## config.mk

```make
export PLATFORM = asap7
export DESIGN_NAME = imc_result_stream
export DESIGN_NICKNAME = d
export VERILOG_FILES = /design/src/rtl/imc_result_stream.sv
export SDC_FILE = /design/constraint.sdc
export NUM_CORES = 1
export LEC_CHECK = 0
export ABC_AREA = 0
export BUFFER_PORTS_ARGS = -buffer_cell BUFx4_ASAP7_75t_R
export CAP_MARGIN = 40
export CORE_ASPECT_RATIO = 1.25
export CORE_MARGIN = 1
export CORE_UTILIZATION = 59
export CORNER = BC
export CTS_BUF_LIST = BUFx2_ASAP7_75t_R BUFx4_ASAP7_75t_R BUFx8_ASAP7_75t_R
export CTS_CLUSTER_SIZE = 20
export DETAILED_ROUTE_END_ITERATION = 10
export PLACE_DENSITY = 0.87
export SLEW_MARGIN = 20
export SYNTH_ARGS = -nofsm -noshare
export SYNTH_HDL_FRONTEND = slang
export SYNTH_HIERARCHICAL = 1
export SYNTH_MINIMUM_KEEP_SIZE = 0
export SYNTH_SLANG_ARGS = --single-unit
```

## constraint.sdc

```tcl
# times in ps, capacitances in fF
create_clock -name clk_i -period 320 [get_ports clk_i]
set_clock_uncertainty 15 [all_clocks]
set_input_delay 16 -clock clk_i [delete_from_list [all_inputs] [get_ports clk_i]]
set_output_delay 16 -clock clk_i [all_outputs]
set_load 1 [all_outputs]
```

## src/rtl/imc_result_stream.sv

```systemverilog
// imc_result_stream
//   Output stage of the Inverse Matrix Calculator. Captures four result
//   magnitudes plus sign bits on a load pulse, converts each to two's
//   complement and streams them out in order a, b, c, d over valid/ready.
//   Counts fully transferred packets.
// Ports:
//   clk_i, rst_ni         clock, synchronous active-low reset
//   load_i                one-cycle capture pulse (honoured only when load_ready_o)
//   a_i..d_i, *_sign_i    result magnitudes and signs (1 = negative)
//   load_ready_o          high while idle
//   valid_o, ready_i      output handshake
//   data_o, idx_o, last_o signed word, entry index (0=a..3=d), last-entry flag
//   drop_o                sticky: a load arrived while streaming
//   pkt_cnt_o             completed packet count, wraps

// Per-entry magnitude/sign to two's complement; wraps, no saturation.
module imc_sign_conv #(
  parameter int WIDTH = 16
) (
  input  logic [WIDTH-1:0] mag_i,
  input  logic             sign_i,
  output logic [WIDTH-1:0] data_o
);
  assign data_o = sign_i ? (~mag_i + WIDTH'(1)) : mag_i;
endmodule

module imc_result_stream #(
  parameter int WIDTH = 16,
  parameter int CNT_W = 16
) (
  input  logic             clk_i,
  input  logic             rst_ni,
  input  logic             load_i,
  input  logic [WIDTH-1:0] a_i,
  input  logic [WIDTH-1:0] b_i,
  input  logic [WIDTH-1:0] c_i,
  input  logic [WIDTH-1:0] d_i,
  input  logic             a_sign_i,
  input  logic             b_sign_i,
  input  logic             c_sign_i,
  input  logic             d_sign_i,
  output logic             load_ready_o,
  output logic             valid_o,
  input  logic             ready_i,
  output logic [WIDTH-1:0] data_o,
  output logic [1:0]       idx_o,
  output logic             last_o,
  output logic             drop_o,
  output logic [CNT_W-1:0] pkt_cnt_o
);
  localparam int NUM_LANES = 4;

  typedef enum logic {IDLE, SEND} state_t;

  state_t                            state_q, state_d;
  logic [1:0]                        idx_q, idx_d;
  logic [NUM_LANES-1:0][WIDTH-1:0]   mag_q, conv;
  logic [NUM_LANES-1:0]              sgn_q;
  logic                              drop_q;
  logic [CNT_W-1:0]                  cnt_q;

  logic [NUM_LANES-1:0][WIDTH-1:0]   mag_in;
  logic [NUM_LANES-1:0]              sgn_in;
  logic                              load_fire, pkt_done;

  assign mag_in = {d_i, c_i, b_i, a_i};
  assign sgn_in = {d_sign_i, c_sign_i, b_sign_i, a_sign_i};

  assign load_fire = (state_q == IDLE) && load_i;
  assign pkt_done  = (state_q == SEND) && ready_i && (idx_q == 2'd3);

  // Conversion works from the captured copy, so the datapath is free
  // to change its outputs the cycle after load.
  for (genvar l = 0; l < NUM_LANES; l++) begin : g_lane
    imc_sign_conv #(.WIDTH(WIDTH)) u_conv (
      .mag_i  (mag_q[l]),
      .sign_i (sgn_q[l]),
      .data_o (conv[l])
    );
  end

  always_comb begin
    state_d = state_q;
    idx_d   = idx_q;
    unique case (state_q)
      IDLE: begin
        if (load_i) begin
          state_d = SEND;
          idx_d   = 2'd0;
        end
      end
      SEND: begin
        if (ready_i) begin
          if (idx_q == 2'd3) begin
            state_d = IDLE;
            idx_d   = 2'd0;
          end else begin
            idx_d = idx_q + 2'd1;
          end
        end
      end
      default: begin
        state_d = IDLE;
        idx_d   = 2'd0;
      end
    endcase
  end

  always_ff @(posedge clk_i) begin
    if (!rst_ni) begin
      state_q <= IDLE;
      idx_q   <= 2'd0;
      mag_q   <= '0;
      sgn_q   <= '0;
      drop_q  <= 1'b0;
      cnt_q   <= '0;
    end else begin
      state_q <= state_d;
      idx_q   <= idx_d;
      if (load_fire) begin
        mag_q <= mag_in;
        sgn_q <= sgn_in;
      end
      // Includes a load coinciding with the final handshake: still busy.
      if ((state_q == SEND) && load_i) drop_q <= 1'b1;
      if (pkt_done) cnt_q <= cnt_q + CNT_W'(1);
    end
  end

  // Outputs depend on registered state only; ready_i never reaches valid_o.
  assign load_ready_o = (state_q == IDLE);
  assign valid_o      = (state_q == SEND);
  assign data_o       = valid_o ? conv[idx_q] : '0;
  assign idx_o        = valid_o ? idx_q : 2'd0;
  assign last_o       = valid_o && (idx_q == 2'd3);
  assign drop_o       = drop_q;
  assign pkt_cnt_o    = cnt_q;

endmodule

```

==> impl_metrics.yaml <==
min_path:
  whs_path_depth: 5
  hp-class: "in -> reg"
synth:
  ys_top_cells_by_area: "DFFHQNx1, OA211x2, NAND2x1"
  synth_top_area_share_pct: 30.8
  syn_area_um2: 83.4
  synth.distinct_cells: 27
  synth_common_cells: "INVx1, NAND2x1, OA211x2, DFFHQNx1, BUFx2"
  synthArstFlopShare_pct: 0
  synth_most_common_cell: "INVx1"
  yosys_most_used_dff: "DFFHQNx1"
  yosysSeqAreaShare_pct: 30.8
  synth_warnings: 36
  synth_cells: 704
  yosys_register_bits: 88
  synthesis.nets: 776
  synth.avg_cell_area_um2: 0.118
  synth_area_leader_cell: "DFFHQNx1"
status:
  violations: "negative setup slack"
  outcome: "complete, but fails checks"
clocking:
  htreeDepth: 3
  clock_path_buffers: 2
  numCtsBuffers: 9
  clk_latency_ps: 50
  cts-root-buf: "BUFx4"
  tritoncts: "done"
  path_clk_slew_ps: 21
  cts_sinks: 88
worst_setup_path:
  endpoint_kind: "output pin"
  crit_start: "mag_q[2]"
  required_ps: 289
  arrival_ps: 296
  endpoint: "data_o[15]"
  r2r_start: "pkt_cnt_o[2]"
  worstPathMaxFanout: 4
  crit_type: "reg -> out"
  timing.critical_path.from_type: "flip-flop"
  worst-r2r-cell-count: 5
  worst-r2r-setup-slack_ps: 77
  r2r_end: "pkt_cnt_o[15]"
floorplanning:
  start_util_pct: 60.8
  io_pins: 110
  die_h_um: 15.3
  die_x_um: 12.6
  dieArea_um2: 193
  rows: 48
  core_area_um2: 137
global_routing:
  grt_max_degree: 89
  overflow: 0
  grt_pass1_wl_um: 3200
  grt_usage_pct: 12.6
  grt_pass1_vias: 7010
drt:
  antenna_left: 0
  drc: 0
  drt_iter0_markers: 107
  wl_per_cell_um: 1.80
  vias: 7278
  firstDrtPassIters: 4
  vias_per_cell: 6.45
  finalWirelength_um: 2030
power_and_ir_drop:
  peakVddDrop_v: 0.00517
  power.leakage_nw: 80.8
  power_density_nw_per_um2: 10500
  power_mw: 1.21
sta:
  rsz0062_at_grt: "yes"
  setup_tns_ps: -24.4
  setup_violations: 7
  hold_viol: 0
  drv_slew: 0
  relSlewSlack_pct: 61.0
  clock.fmax_mhz: 3060
  finalCritPeriodShare_pct: 102
  worst_slew_pin_slew_ps: 125
  layout_min_cycle_time_ps: 327
  worst_slack_ps: -6.65
finish:
  area_growth_pct: 38.0
  drive_gt1_share_pct: 61.2
  n_antenna_cell: 0
  nets: 1100
placed_design:
  portBuffers: 109
  dp_hpwl_um: 1250
  gp_congestion: 0.574
run:
  drv_cap: 0
[cell usage in the layout, fill, tap and decap left out, types with 28 or more instances in the layout]
master / synthesis / layout
NAND2x1: 110 / 109
BUFx4: 0 / 108
BUFx2: 45 / 209
XNOR2x2: 37 / 37
BUFx3: 1 / 40
OA21x2: 29 / 29
DFFHQNx1: 88 / 88
AND2x2: 28 / 28
INVx1: 121 / 107
OA211x2: 101 / 101
[flip-flops by register name, indices dropped and copies added, names as in the netlist]
| register | count |
|---|---|
| sgn_q | 4 |
| mag_q | 64 |
| pkt_cnt_o | 16 |
| valid_o | 1 |
| drop_o | 1 |
| idx_q | 2 |
[critical path: stages, from the launching register on]
cell and delay (ps):
DFFHQNx1 45, INVx2 8, OR5x1 41, OR4x2 37
OA21x2 20, XOR2x1 18, NAND2x1 8, OA211x2 21
INVx1 6, OA211x2 28, BUFx6f 14
[metrics by stage]
step           utilization, %  hold WS [ps]  std cells  cell area, um2  setup slack, ps
2_1_floorplan               -          12.1        704            83.4             65.3
3_3_place_gp             69.4          28.8        875            95.1             34.3
3_5_place_dp             69.4          28.9        875            95.1             32.6
4_1_cts                  82.1         -24.1       1101             113            -4.28
5_1_grt                  83.9          3.33       1129             115            -13.1
6_report                 83.9          4.52       1129             115            -6.65
[power by group]
group	leakage (nW)	total, mW	internal [mW]	switching [mW]
combinational	65.4	0.502	0.304	0.198
clock	1.14	0.242	0.0843	0.157
sequential	14.2	0.466	0.444	0.0218
total	80.8	1.21	0.832	0.377
[worst min path at each step]
stage,startpoint,to,slack [ps]
after floorplan,a_i[0],mag_q[0],12
after global placement,b_i[15],mag_q[31],29
after detailed placement,c_i[6],mag_q[38],29
after CTS,d_i[15],mag_q[63],-24
after global routing,ready_i,idx_q[0],3
final,ready_i,idx_q[0],5
[per-layer routing]
layer	routed length, um	part of all wire (%)	global-route usage (%)	vias up
M7	0	0	0	-
M6	0	0	0	0
M5	76	3.7	3.56	0
M4	151	7.4	3.11	78
M3	1120	55	28.7	419
M2	685	34	25.0	3837
M1	-	-	-	2944
[cells by family after synthesis]
| group | synth area share (%) |
|---|---|
| simple gates | 23.7 |
| buf+inv | 10.6 |
| compound gates | 21.9 |
| flops | 30.8 |
| xor+xnor | 13.0 |
[final cells by class]
class | instances | area (um2)
Multi-Input combinational cell | 448 | 49.0
Timing Repair Buffer | 360 | 30.6
Sequential cell | 88 | 25.7
Fill cell | 532 | 22.1
Inverter | 121 | 5.50
Tap cell | 96 | 2.80
Clock buffer | 10 | 0.991
Clock inverter | 6 | 0.539
[timing repair]
action	CTS	global route
hold buffers	186	22
hold endpoints to repair	73	11
endpoints found under the setup margin	9	16
setup buffers	24	6
pin swaps	19	22
cloned	0	0
gates resized for setup	19	13
No activity file was read; power rests on OpenSTA's default activity.
